[src/rtl/serial_receiver_pkg.sv]
// Shared definitions for the single-wire serial link (transmitter and receiver).
//   DATA_W      payload width in bits
//   FRAME_BITS  line bits per frame: start, parity, DATA_W data bits, stop
//   rx_state_t  receiver frame-tracking states
//   parity_of   parity bit for a payload (payload + parity has even weight)
package serial_receiver_pkg;

    localparam int unsigned DATA_W     = 7;
    localparam int unsigned FRAME_BITS = 10;

    typedef enum logic [2:0] {
        UNARMED,
        IDLE,
        PARITY,
        DATA,
        STOP
    } rx_state_t;

    function automatic logic parity_of(input logic [DATA_W-1:0] payload);
        return ^payload;
    endfunction

endpackage

[src/rtl/serial_receiver.sv]
// Receive side of the single-wire serial link. One line bit is sampled per clk
// cycle (no oversampling). Frame: start, parity, data[0..6] LSB first, stop.
// Ports:
//   clk          rising-edge clock shared with the transmitter
//   rstN         asynchronous active-low reset
//   signalIn     serial line, synchronous to clk
//   dataOut      last received payload (loaded on every completed frame)
//   received     one-cycle strobe when a stop bit has been sampled
//   parityError  parity check result, valid with received, held until the next
//   frameError   stop-level check result, valid with received, held until the next
//   busy         high while a frame is being received (PARITY, DATA, STOP)
// Parameter:
//   START_STOPN  start-bit level; idle and stop level is its complement
module serial_receiver
    import serial_receiver_pkg::*;
#(
    parameter logic START_STOPN = 1'b0
) (
    input  logic              clk,
    input  logic              rstN,
    input  logic              signalIn,
    output logic [DATA_W-1:0] dataOut,
    output logic              received,
    output logic              parityError,
    output logic              frameError,
    output logic              busy
);

    localparam logic STOP_LEVEL = ~START_STOPN;

    rx_state_t         state;
    rx_state_t         state_next;
    logic [2:0]        index;
    logic [DATA_W-1:0] data;
    logic              parity_bit;

    always_ff @(posedge clk or negedge rstN) begin
        if (!rstN) begin
            state <= UNARMED;
        end else begin
            state <= state_next;
        end
    end

    always_comb begin
        state_next = state;
        busy       = 1'b0;
        unique case (state)
            // A line parked at start level after reset or a bad stop must
            // first show the idle level before a falling edge counts as start.
            UNARMED: begin
                if (signalIn == STOP_LEVEL) begin
                    state_next = IDLE;
                end
            end
            IDLE: begin
                if (signalIn == START_STOPN) begin
                    state_next = PARITY;
                end
            end
            PARITY: begin
                busy       = 1'b1;
                state_next = DATA;
            end
            DATA: begin
                busy = 1'b1;
                if (index == 3'd6) begin
                    state_next = STOP;
                end
            end
            STOP: begin
                busy       = 1'b1;
                state_next = (signalIn == STOP_LEVEL) ? IDLE : UNARMED;
            end
            default: begin
                state_next = UNARMED;
            end
        endcase
    end

    always_ff @(posedge clk or negedge rstN) begin
        if (!rstN) begin
            index       <= '0;
            data        <= '0;
            parity_bit  <= 1'b0;
            dataOut     <= '0;
            received    <= 1'b0;
            parityError <= 1'b0;
            frameError  <= 1'b0;
        end else begin
            received <= 1'b0;
            unique case (state)
                PARITY: begin
                    parity_bit <= signalIn;
                    index      <= '0;
                end
                DATA: begin
                    data[index] <= signalIn;
                    index       <= index + 3'd1;
                end
                STOP: begin
                    dataOut     <= data;
                    received    <= 1'b1;
                    parityError <= parity_of(data) ^ parity_bit;
                    frameError  <= (signalIn != STOP_LEVEL);
                end
                default: begin
                end
            endcase
        end
    end

endmodule

[config.mk]
export PLATFORM = asap7
export DESIGN_NAME = serial_receiver
export DESIGN_NICKNAME = d
export VERILOG_FILES = /design/src/rtl/serial_receiver_pkg.sv /design/src/rtl/serial_receiver.sv
export SDC_FILE = /design/constraint.sdc
export NUM_CORES = 1
export LEC_CHECK = 0
export BUFFER_PORTS_ARGS = -buffer_cell BUFx2_ASAP7_75t_R
export CAP_MARGIN = 20
export CORE_ASPECT_RATIO = 0.9
export CORE_MARGIN = 0.5
export CORE_UTILIZATION = 62
export CORNER = BC
export CTS_CLUSTER_SIZE = 14
export DETAILED_ROUTE_END_ITERATION = 10
export HOLD_SLACK_MARGIN = 5.0
export PLACE_DENSITY = 0.82
export SLEW_MARGIN = 20
export SYNTH_ARGS = -nofsm -noshare
export SYNTH_HDL_FRONTEND = slang
export SYNTH_SLANG_ARGS = --single-unit
[constraint.sdc]
# times in ps, capacitances in fF
create_clock -name clk -period 390 [get_ports clk]
set_input_delay 39 -clock clk [delete_from_list [all_inputs] [get_ports clk]]
set_output_delay 39 -clock clk [all_outputs]
set_load 5 [all_outputs]
# Yosys cells after proc, flatten, opt, wreduce, memory -nomap -nowiden
# Index checks and enable logic that the tools add are counted.
# op_classes
add_sub_neg	1
order_cmp	2
n_eq_ne	8
muxes	11
bitwise_logic	2
n_reduce_logical	6
# op_table
cell	n
3-bit case mux with 5 select lines	1
3-bit 2-to-1 mux	3
7-bit bitwise mux	1
7-bit parity	1
3-bit by 2-bit equality test with 1-bit output, second input constant	2
3-bit equality test, second input constant	2
2-bit != test, second input constant	3
3-bit case mux with 2 select lines	1
3-bit by 4-bit < comparator with 1-bit output, second input constant	1
1-bit 2-to-1 mux	4
3-bit by 1-bit adder with 3-bit output, second input constant	1
1-bit demux with 3-bit select	1
3-bit by 1-bit equality test with 1-bit output, second input constant	1
3-bit by 1-bit greater-or-equal comparator with 1-bit output, second input constant	1
3-bit logical NOT	1
3-bit AND reduction	1
3-bit OR reduction	1
2-bit nonzero test	1
1-bit logical AND	1
1-bit NOT	1
1-bit bitwise XOR	1
# totals
regBits	24
inputBits	3
output_inout_bits	11
wordCells	38

# Depth between registers and ports, before layout
# Gate-level depths: netlist (run 1).
# logic_depth
word_depth	5
mapped_depth	6
depth_no_buf	5

# Worst setup path before layout (run 1)
# Ideal clock, no wire load.
# synth_path
path_type	reg2reg
from	reg index[1]
to	reg index[2]
setup_time_ps	14.5
arrival_ps	152.7
required_time_ps	375.5
path_slack_ps	222.7
path_stages_with_launch	5
path_buffers	0
synth_period_minus_slack_ps	167.3
path_cell_list	DFFASRHQNx1 OR2x2 OR5x1 OA211x2 INVx2
# synth_between
elab_chain_cells	2
# synth_rtl
item	line_no	rtl
from (decl)	serial_receiver.sv:33	logic [2:0] index;
from (signal assigned)	serial_receiver.sv:99	index <= index + 3'd1;
3-bit by 1-bit adder with 3-bit output	serial_receiver.sv:99	
3-bit case mux with 2 select lines	serial_receiver.sv:92	unique case (state)
# Every way passes these cells.
# A chain may end at the register's enable or synchronous reset.

# Final worst setup path (run 1)
# layout_path
from	reg state[0]
to	out busy
# layout_between
elab_chain_cells	3
word_cells_on_any_way	5
cone_classes	3 x eq/ne; 1 x mux; 1 x reduce/logical
# layout_rtl
item	line_no	rtl
from (decl)	serial_receiver.sv:31	rx_state_t state;
from (signal assigned)	serial_receiver.sv:41	state <= state_next;
3-bit by 2-bit equality test with 1-bit output / 3-bit equality test (equally long branches)	serial_receiver.sv:48	unique case (state)
3-bit OR reduction (no line) (*)	n/a	
1-bit 2-to-1 mux (*)	serial_receiver.sv:48	
to (decl)	serial_receiver.sv:26	output logic busy
# Mark *: on every way between the ends. The rest lies on a longest branch, timed or not.

==> impl_metrics.py, run 1 <==
metrics = {
    "detailed_routing": {
        "wl_m3_um": 130,
        "wire_per_inst_um": 1.30,
        "firstDrtPassIters": 3,
        "routedLengthm2_um": 92,
        "route.detailed.drc": 0,
        "drt.antenna.violating_nets": 0,
        "drt-total-wl_um": 249,
        "detailroute.via_count": 1093,
        "detailroute.wirelength.m4_um": 20,
        "viasPerCell": 5.69,
        "number_of_drc_violations_after_detailed_routing_iteration_0": 8,
    },
    "critical_path": {
        "critical_path.startpoint": "state[0]",
        "worst_setup_path_start_kind": "flip-flop",
        "reg_to_reg_startpoint": "state[0]",
        "timing.setup.critical_path_class": "flip-flop to output pin",
        "critical_path.max_fanout": 12,
        "kind_of_capture_point_of_the_worst_setup_path": "output pin",
        "critical_path_arrival_ps": 190,
        "timing.critical_path.required_ps": 351,
        "reg2regPathDepth": 4,
    },
    "sta": {
        "period_share": 0.586,
        "worstMarginPinSlew_ps": 82.7,
        "worst_clock_skew_ps": 3.38,
        "setup_repair_after_global_routing_missed_its_margin": "false",
        "final.setup.worst_slack_ps": 161,
        "max_freq_ghz": 4.37,
        "finalHoldViolCount": 0,
        "worst_slew_margin_rel": 0.742,
        "timing.final.crit_period_ps": 229,
        "setup_total_negative_slack_ps": 0,
        "hold_slack_ps": 7.82,
        "finalMaxSlewViolations": 0,
        "finalSetupViolCount": 0,
    },
    "power_and_ir_drop": {
        "peak_ir_drop_on_the_vdd_network_mv": 12.1,
        "power_per_cell_area_nw_per_um2": 26300,
        "power_leakage_nw": 9.70,
        "power.total_mw": 0.546,
    },
    "finish": {
        "stdcell_area_um2": 20.7,
        "fin_nets": 161,
        "multi_input_logic_area_um2": 7.44,
        "flow.area_growth_from_synthesis_pct": 15.5,
        "mostFrequentLayoutCells": "DFFASRHQNx1_ASAP7_75t_R (24), TIEHIx1_ASAP7_75t_R (24), NAND2x1_ASAP7_75t_R (19)",
        "layout.area.seq_um2": 9.10,
        "post_route_cells_drive_above_1_share": 0.333,
        "nFillCells": 146,
        "insertedDiodeCount": 0,
    },
    "clock_tree": {
        "insertion_delay_to_the_later_sink_of_the_worst_skew_pair_ps": 35,
        "cts-buffers-inserted": 3,
        "clkSlewWorstSetupHoldPaths_ps": 28,
        "ctsHoldBuffers": 0,
        "cts_post_setup_buffers_inserted": 0,
        "tritoncts": "done",
        "clock_sink_count": 24,
        "h_tree_depth": 1,
        "cts_root_buf": "BUFx2_ASAP7_75t_R",
        "cts_max_path_buffers": 2,
        "cts_repair_resize_count": 0,
    },
    "logic_synthesis": {
        "post_synthesis_cell_area_um2": 18.0,
        "ys_seq_elements": 24,
        "yosys_cell_types": 24,
        "synth_sequential_area_ratio": 0.506,
        "netlist_instances": 121,
        "syn-mean-instance-area_um2": 0.148,
        "ys_warn_count": 1,
    },
    "floorplan": {
        "start_util": 0.658,
        "die_span_in_y_um": 6.11,
        "boundaryPins": 14,
        "die_x_um": 6.67,
        "core.rowCount": 18,
        "core_um2": 27.3,
        "fp.dieArea_um2": 40.7,
    },
    "placement": {
        "placement.setup.worst_slack_ps": 205,
        "finalWeightedCongestion": 0.485,
        "place_area_um2": 20.5,
        "port_buffers": 13,
        "dpl.hpwl_um": 190,
    },
    "run_status": {
        "run_status": "complete, no violations",
    },
    "job": {
        "drv_cap": 0,
    },
    "grt": {
        "global_route.usage.total": 0.0842,
        "grt_first_pass_wirelength_um": 425,
        "globalRoute.totalOverflow": 0,
        "via_count_of_the_first_global_routing_pass": 1004,
        "pin_count_of_the_biggest_net_entering_global_routing": 25,
    },
    "hold_path": {
        "timing.hold.worst.class": "input port to async pin",
    },
}
## sequential cells by signal, indices dropped and copies added (netlist names)
signal,count
received,1
parityError,1
index,3
frameError,1
data,7
parity_bit,1
dataOut,7
state,3
## area by class of cell
| cell class | count | area share |
|---|---|---|
| Clock buffer | 3 | 0.0105 |
| Inverter | 20 | 0.0457 |
| Multi-Input combinational cell | 72 | 0.358 |
| Sequential cell | 24 | 0.439 |
| Tap cell | 36 | 0.0506 |
| Tie cell | 24 | 0.0506 |
| Timing Repair Buffer | 13 | 0.0457 |
## through the flow
stage                      util  instances
after global routing      0.760        192
final                     0.760        192
after CTS                 0.760        192
after floorplan               -        144
after detailed placement  0.752        189
after global placement    0.752        189
## worst max-delay path, stage by stage, from the launching register on
cell	delay (ps)
DFFASRHQNx1_ASAP7_75t_R	72
INVx1_ASAP7_75t_R	15
OR3x2_ASAP7_75t_R	33
NAND2x1_ASAP7_75t_R	12
BUFx2_ASAP7_75t_R	20
## routing by layer
metal,GRT usage,share of wire,up-vias
M1,-,-,438
M7,0,0,-
M5,0.0233,0.020,0
M3,0.177,0.52,58
M4,0.0128,0.080,10
M2,0.202,0.37,587
M6,0,0,0
## cell usage after synthesis
library cell | instances | area share
OA21x2_ASAP7_75t_R | 16 | 0.091
OR3x2_ASAP7_75t_R | 1 | 0.0057
AND4x1_ASAP7_75t_R | 2 | 0.011
TIEHIx1_ASAP7_75t_R | 1 | 0.0024
AOI21x1_ASAP7_75t_R | 3 | 0.019
OA211x2_ASAP7_75t_R | 2 | 0.013
OR4x1_ASAP7_75t_R | 2 | 0.011
AND3x1_ASAP7_75t_R | 3 | 0.015
INVx3_ASAP7_75t_R | 1 | 0.0041
BUFx2_ASAP7_75t_R | 2 | 0.0081
XOR2x2_ASAP7_75t_R | 1 | 0.0089
INVx2_ASAP7_75t_R | 3 | 0.0097
OR2x2_ASAP7_75t_R | 4 | 0.019
OR3x1_ASAP7_75t_R | 1 | 0.0049
BUFx6f_ASAP7_75t_R | 2 | 0.016
NAND2x1_ASAP7_75t_R | 19 | 0.093
OAI21x1_ASAP7_75t_R | 1 | 0.0065
NOR2x1_ASAP7_75t_R | 2 | 0.0097
AO21x1_ASAP7_75t_R | 2 | 0.0097
AND2x2_ASAP7_75t_R | 2 | 0.0097
XNOR2x2_ASAP7_75t_R | 6 | 0.054
INVx1_ASAP7_75t_R | 16 | 0.039
OR5x1_ASAP7_75t_R | 5 | 0.032
DFFASRHQNx1_ASAP7_75t_R | 24 | 0.51
## worst paths after layout
| check | to | slack (ps) |
|---|---|---|
| setup / recovery | busy | 161 |
| hold / removal | data[6] | 8 |
| setup reg to reg | dataOut[0] | 208 |
| hold reg to reg | index[1] | 49 |
| max in group asynchronous | data[3] | 358 |
| min in group clk | data[6] | 28 |
## power breakdown
part	internal (mW)	switching (mW)	leakage, nW	total [mW]
Clock	0.0106	0.0254	0.130	0.0360
Combinational	0.166	0.136	6.74	0.301
Sequential	0.158	0.0512	2.83	0.209
## kinds of logic (layout without fill, tap and decap cells)
family,Yosys count,count (layout),synth area share
flip-flops,24,24,0.506
AO/OA/AOI/OAI,24,24,0.140
other,1,24,0.00244
XOR/XNOR,7,7,0.0625
buffers and inverters,24,36,0.0771
AND/OR/NAND/NOR,41,41,0.212
Note: power is estimated with default switching activity, not from simulation.
==> inputs of run 2 (changes only) <==
--- a/config.mk
+++ b/config.mk
@@ -5,16 +5,17 @@
 export SDC_FILE = /design/constraint.sdc
 export NUM_CORES = 1
 export LEC_CHECK = 0
+export ABC_AREA = 1
 export BUFFER_PORTS_ARGS = -buffer_cell BUFx2_ASAP7_75t_R
 export CAP_MARGIN = 20
 export CORE_ASPECT_RATIO = 0.9
 export CORE_MARGIN = 0.5
-export CORE_UTILIZATION = 62
+export CORE_UTILIZATION = 52
 export CORNER = BC
 export CTS_CLUSTER_SIZE = 14
 export DETAILED_ROUTE_END_ITERATION = 10
 export HOLD_SLACK_MARGIN = 5.0
-export PLACE_DENSITY = 0.82
+export PLACE_DENSITY = 0.73
 export SLEW_MARGIN = 20
 export SYNTH_ARGS = -nofsm -noshare
 export SYNTH_HDL_FRONTEND = slang
==> constraint.sdc (replaced) <==
# times in ps, capacitances in fF
create_clock -name clk -period 210 [get_ports clk]
set_input_delay 21 -clock clk [delete_from_list [all_inputs] [get_ports clk]]
set_output_delay 21 -clock clk [all_outputs]
set_load 5 [all_outputs]
==> impl_metrics.py, run 2 <==
metrics = {
    "detailed_routing": {
        "route.detailed.drc": 0,
        "drt-total-wl_um": 261,
        "firstDrtPassIters": 2,
        "number_of_drc_violations_after_detailed_routing_iteration_0": 21,
        "detailroute.wirelength.m4_um": 19,
        "routedLengthm2_um": 106,
        "detailroute.via_count": 1129,
        "wire_per_inst_um": 1.25,
        "drt.antenna.violating_nets": 0,
        "viasPerCell": 5.40,
        "wl_m3_um": 130,
    },
    "sta": {
        "finalHoldViolCount": 0,
        "worst_clock_skew_ps": 3.31,
        "finalSetupViolCount": 0,
        "setup_total_negative_slack_ps": 0,
        "period_share": 0.923,
        "finalMaxSlewViolations": 0,
        "setup_repair_after_global_routing_missed_its_margin": "false",
        "max_freq_ghz": 5.16,
        "worstMarginPinSlew_ps": 52.4,
        "timing.final.crit_period_ps": 194,
        "worst_slew_margin_rel": 0.836,
    },
    "critical_path": {
        "slowest_stage_cell_crit_path": "DFFASRHQNx1_ASAP7_75t_R",
        "critical_path_arrival_ps": 173,
        "timing.setup.critical_path_class": "flip-flop to output pin",
        "kind_of_capture_point_of_the_worst_setup_path": "output pin",
        "worst_setup_path_start_kind": "flip-flop",
        "critical_path.max_fanout": 5,
        "timing.critical_path.slowest_cell_delay_ps": 63,
        "timing.critical_path.required_ps": 189,
        "cp_cell_sequence": "INVx4, NOR2x2, AO21x1, BUFx2",
    },
    "job": {
        "drv_cap": 0,
    },
    "placement": {
        "finalWeightedCongestion": 0.496,
        "port_buffers": 13,
        "place_area_um2": 21.5,
        "dpl.hpwl_um": 199,
    },
    "logic_synthesis": {
        "ys_seq_elements": 24,
        "synthTopCellsByArea": "DFFASRHQNx1_ASAP7_75t_R (49%), NOR2x1_ASAP7_75t_R (8.0%), NAND2x1_ASAP7_75t_R (7.5%)",
        "synth_sequential_area_ratio": 0.489,
        "post_synthesis_cell_area_um2": 18.6,
        "syn-mean-instance-area_um2": 0.144,
        "synth_flop_cell": "DFFASRHQNx1_ASAP7_75t_R",
        "netlist_instances": 129,
        "post-synth-top-area-cell": "DFFASRHQNx1_ASAP7_75t_R",
        "post-synth-top-count-cell": "DFFASRHQNx1_ASAP7_75t_R",
        "ys_warn_count": 1,
        "asyncSetResetFlopFracSynth": 1.00,
        "yosys_cell_types": 25,
        "synth_common_cells": "DFFASRHQNx1_ASAP7_75t_R (24), INVx1_ASAP7_75t_R (20), NOR2x1_ASAP7_75t_R (17)",
        "synth_top_area_frac": 0.489,
    },
    "clock_tree": {
        "cts_repair_resize_count": 0,
        "clkSlewWorstSetupHoldPaths_ps": 29,
        "cts_root_buf": "BUFx2_ASAP7_75t_R",
        "clock_sink_count": 24,
        "h_tree_depth": 1,
        "cts_max_path_buffers": 2,
        "tritoncts": "done",
        "cts-buffers-inserted": 3,
        "insertion_delay_to_the_later_sink_of_the_worst_skew_pair_ps": 36,
        "cts_post_setup_buffers_inserted": 0,
    },
    "finish": {
        "fin_nets": 173,
        "biggestRegsByFlops": "dataOut x7, data x7",
        "flow.area_growth_from_synthesis_pct": 18.8,
        "mostFrequentLayoutCells": "DFFASRHQNx1_ASAP7_75t_R (24), TIEHIx1_ASAP7_75t_R (24), INVx1_ASAP7_75t_R (20)",
        "stdcell_area_um2": 22.1,
        "nFillCells": 194,
        "post_route_cells_drive_above_1_share": 0.272,
        "insertedDiodeCount": 0,
    },
    "hold_path": {
        "timing.hold.worst.class": "input port to flip-flop",
    },
    "grt": {
        "globalRoute.totalOverflow": 0,
        "grt_first_pass_wirelength_um": 459,
        "global_route.usage.total": 0.0791,
        "pin_count_of_the_biggest_net_entering_global_routing": 17,
        "via_count_of_the_first_global_routing_pass": 1043,
    },
    "floorplan": {
        "fp.dieArea_um2": 48.7,
        "die_span_in_y_um": 6.67,
        "die_x_um": 7.30,
        "core_um2": 33.8,
        "boundaryPins": 14,
        "core.rowCount": 20,
        "start_util": 0.550,
    },
    "power_and_ir_drop": {
        "peak_ir_drop_on_the_vdd_network_mv": 8.77,
        "power.total_mw": 0.869,
        "power_per_cell_area_nw_per_um2": 39300,
        "power_leakage_nw": 10.6,
    },
    "run_status": {
        "run_status": "complete, no violations",
    },
}
run 2: cell families (layout without fill, tap and decap cells):
group	Yosys count	in the layout	share of synthesized area
xor gates and xnor gates	8	8	0.0690
buffers and inverters	26	43	0.0713
other	1	24	0.00235
and+or+nand+nor	43	43	0.224
AOI/OAI and AO/OA	27	27	0.144
DFF	24	24	0.489
run 2: final timing paths:
| path | to | start | slack (ps) | cells after the start |
|---|---|---|---|---|
| worst min register to register | index[1] | index[1] | 45 | 1 |
| min in group asynchronous | data[3] | rstN | 8 | 3 |
| max in group asynchronous | dataOut[5] | rstN | 157 | 4 |
| worst min-delay path | data[6] | signalIn | 8 | 2 |
| worst max-delay path | busy | state[2] | 16 | 4 |
| worst max register to register | data[5] | state[2] | 26 | 6 |
run 2: per-stage QoR:
step	hold WS, ps	instances	util	setup slack [ps]
after detailed placement	34.6	202	0.635	31.4
after floorplan	4.10	152	-	40.1
after CTS	7.16	209	0.653	16.2
final	7.72	209	0.653	16.2
after global placement	34.4	202	0.635	34.9
after global routing	6.78	209	0.653	8.74
run 2: cell type report:
| type | instances | area [um^2] | share of cell area |
|---|---|---|---|
| multi-input combinational | 78 | 8.14 | 0.368 |
| timing repair buffer | 16 | 1.17 | 0.0528 |
| inverter | 23 | 1.09 | 0.0495 |
| tap | 40 | 1.17 | 0.0528 |
| sequential | 24 | 9.10 | 0.412 |
| clock buffer | 4 | 0.394 | 0.0178 |
| tie | 24 | 1.05 | 0.0475 |
run 2: what timing repair did:
action / CTS / global route
hold endpoints to repair: 24 / 0
hold buffers: 3 / 0
setup endpoints to repair: 0 / 0
run 2: per-layer routing:
metal	vias to the layer above	share of wire	GRT usage
M5	0	0.015	0.0249
M2	610	0.41	0.189
M7	-	0	0
M4	9	0.073	0.0152
M6	0	0	0
M3	60	0.50	0.161
M1	450	-	-
run 2: report_power, final:
| part | switching, mW | internal [mW] | total [mW] |
|---|---|---|---|
| Combinational | 0.224 | 0.254 | 0.478 |
| Sequential | 0.0748 | 0.225 | 0.299 |
| Clock | 0.0508 | 0.0410 | 0.0918 |
| Total | 0.350 | 0.519 | 0.869 |
run 2: worst max-delay path: cells and delay by family, from the launching register on:
kind	cells	cell delay, ps
AO/OA/AOI/OAI	1	21
buffers and inverters	2	34
AND/OR/NAND/NOR	1	17
flip-flops	1	63
==> inputs of run 3 (changes only) <==
==> constraint.sdc (replaced) <==
# times in ps, capacitances in fF
create_clock -name clk -period 210 [get_ports clk]
set_input_delay 42 -clock clk [delete_from_list [all_inputs] [get_ports clk]]
set_output_delay 42 -clock clk [all_outputs]
set_load 5 [all_outputs]
==> impl_metrics.py, run 3 (synthesis results as in run 2) <==
metrics = {
    "run_status": {
        "run_status": "complete, no violations",
    },
    "finish": {
        "mostFrequentLayoutCells": "DFFASRHQNx1_ASAP7_75t_R (24), TIEHIx1_ASAP7_75t_R (24), INVx1_ASAP7_75t_R (20)",
        "biggestRegsByFlops": "dataOut x7, data x7",
        "layout.area.seq_um2": 9.10,
        "insertedDiodeCount": 0,
        "end_of_flow_core_utilization": 0.659,
        "fin_nets": 174,
        "stdcell_area_um2": 22.3,
        "multi_input_logic_area_um2": 8.14,
        "post_route_cells_drive_above_1_share": 0.276,
        "nFillCells": 182,
        "finalNonFillerCells": 210,
        "flow.area_growth_from_synthesis_pct": 19.8,
    },
    "power_and_ir_drop": {
        "netSwitchingFraction": 0.398,
        "peak_ir_drop_on_the_vdd_network_mv": 8.96,
        "power.share.sequential": 0.327,
        "internal-power_mw": 0.535,
        "switching_power_mw": 0.353,
        "clock_power_share": 0.103,
        "power_leakage_nw": 10.8,
        "power_per_cell_area_nw_per_um2": 39800,
        "combPwrFrac": 0.571,
    },
    "detailed_routing": {
        "viasPerCell": 5.33,
        "detailroute.via_count": 1119,
        "drt-total-wl_um": 263,
        "wire_per_inst_um": 1.25,
        "drt.antenna.violating_nets": 0,
        "number_of_drc_violations_after_detailed_routing_iteration_0": 18,
        "firstDrtPassIters": 2,
        "route.detailed.drc": 0,
    },
    "critical_path": {
        "worst_setup_path_start_kind": "flip-flop",
        "timing.setup.critical_path_class": "flip-flop to output pin",
        "slowest_stage_cell_crit_path": "DFFASRHQNx1_ASAP7_75t_R",
        "critical_path_arrival_ps": 160,
        "reg2regPathDepth": 6,
        "timing.critical_path.slowest_cell_delay_ps": 55,
        "timing.critical_path.required_ps": 168,
        "critical_path.max_fanout": 5,
        "cp_cell_sequence": "INVx4, NOR2x2, AO21x1, BUFx2",
        "kind_of_capture_point_of_the_worst_setup_path": "output pin",
    },
    "clock_tree": {
        "cts_root_buf": "BUFx2_ASAP7_75t_R",
        "cts-buffers-inserted": 3,
        "insertion_delay_to_the_later_sink_of_the_worst_skew_pair_ps": 36,
        "cts_post_setup_buffers_inserted": 2,
        "h_tree_depth": 1,
        "clock_sink_count": 24,
        "ctsHoldBuffers": 0,
        "cts_repair_resize_count": 0,
        "tritoncts": "done",
        "clkSlewWorstSetupHoldPaths_ps": 29,
        "cts_max_path_buffers": 2,
    },
    "sta": {
        "setup_repair_after_global_routing_missed_its_margin": "false",
        "worstMarginPinSlew_ps": 76.7,
        "finalSetupViolCount": 0,
        "finalMaxSlewViolations": 0,
        "finalHoldViolCount": 0,
        "setup_total_negative_slack_ps": 0,
        "worst_slew_margin_rel": 0.760,
        "timing.final.crit_period_ps": 202,
        "period_share": 0.961,
        "hold_slack_ps": 12.6,
        "worst_clock_skew_ps": 3.07,
        "max_freq_ghz": 4.95,
    },
    "floorplan": {
        "core_um2": 33.8,
        "die_x_um": 7.30,
        "start_util": 0.550,
        "core.rowCount": 20,
        "boundaryPins": 14,
        "die_span_in_y_um": 6.67,
        "fp.dieArea_um2": 48.7,
    },
    "placement": {
        "finalWeightedCongestion": 0.496,
        "port_buffers": 13,
        "place_inst": 202,
        "place_area_um2": 21.5,
        "dpl.hpwl_um": 199,
    },
    "grt": {
        "grt_first_pass_wirelength_um": 458,
        "pin_count_of_the_biggest_net_entering_global_routing": 25,
        "global_route.usage.total": 0.0786,
        "globalRoute.totalOverflow": 0,
        "via_count_of_the_first_global_routing_pass": 1035,
    },
    "job": {
        "drv_cap": 0,
    },
    "hold_path": {
        "timing.hold.worst.class": "input port to async pin",
    },
}
run 3: changes by cell type in the layout (fill, tap and decap cells not counted):
cell | before | now
BUFx2_ASAP7_75t_R | 19 | 16
BUFx6f_ASAP7_75t_R | 0 | 1
BUFx3_ASAP7_75t_R | 0 | 3
run 3: metrics by stage:
| stage | total power, mW | setup WS (ps) |
|---|---|---|
| global placement | 0.775 | 34.9 |
| CTS | 0.883 | 4.71 |
| detailed placement | 0.781 | 31.4 |
| floorplan | 0.734 | 40.1 |
| finish | 0.888 | 8.12 |
| global route | 0.921 | 0.800 |
run 3: cell type report:
cell class	count	share of cell area
clock buffers	4	0.0177
inverters	23	0.0491
multi-input cells	78	0.365
flip-flops and latches	24	0.408
well taps	40	0.0523
tie cells	24	0.0471
repair buffers	17	0.0608
run 3: power by group through the flow:
stage	clock [mW]	combinational [mW]	sequential [mW]
after CTS	0.0940	0.496	0.293
after global routing	0.0982	0.528	0.295
after global placement	0	0.472	0.303
after detailed placement	0	0.476	0.305
after floorplan	0	0.444	0.290
final	0.0912	0.507	0.290
run 3: routing by layer:
layer,track usage,wire (um)
M4,0.0152,14
M6,0,0
M2,0.183,107
M7,0,0
M5,0.0249,4
M3,0.164,135
run 3: path summary, 6_finish.rpt:
check / startpoint / end / slack [ps]
max: state[2] / busy / 8
min: rstN / index[0] / 13
max reg2reg: state[2] / data[5] / 39
min reg2reg: index[1] / index[1] / 45
max in group asynchronous: rstN / dataOut[2] / 179
min in group clk: signalIn / data[6] / 29
run 3: critical path: cells and delay by family (launching register included):
family | cells | cell delay [ps]
flip-flops | 1 | 55
buffers and inverters | 2 | 32
AO/OA/AOI/OAI | 1 | 19
AND/OR/NAND/NOR | 1 | 16
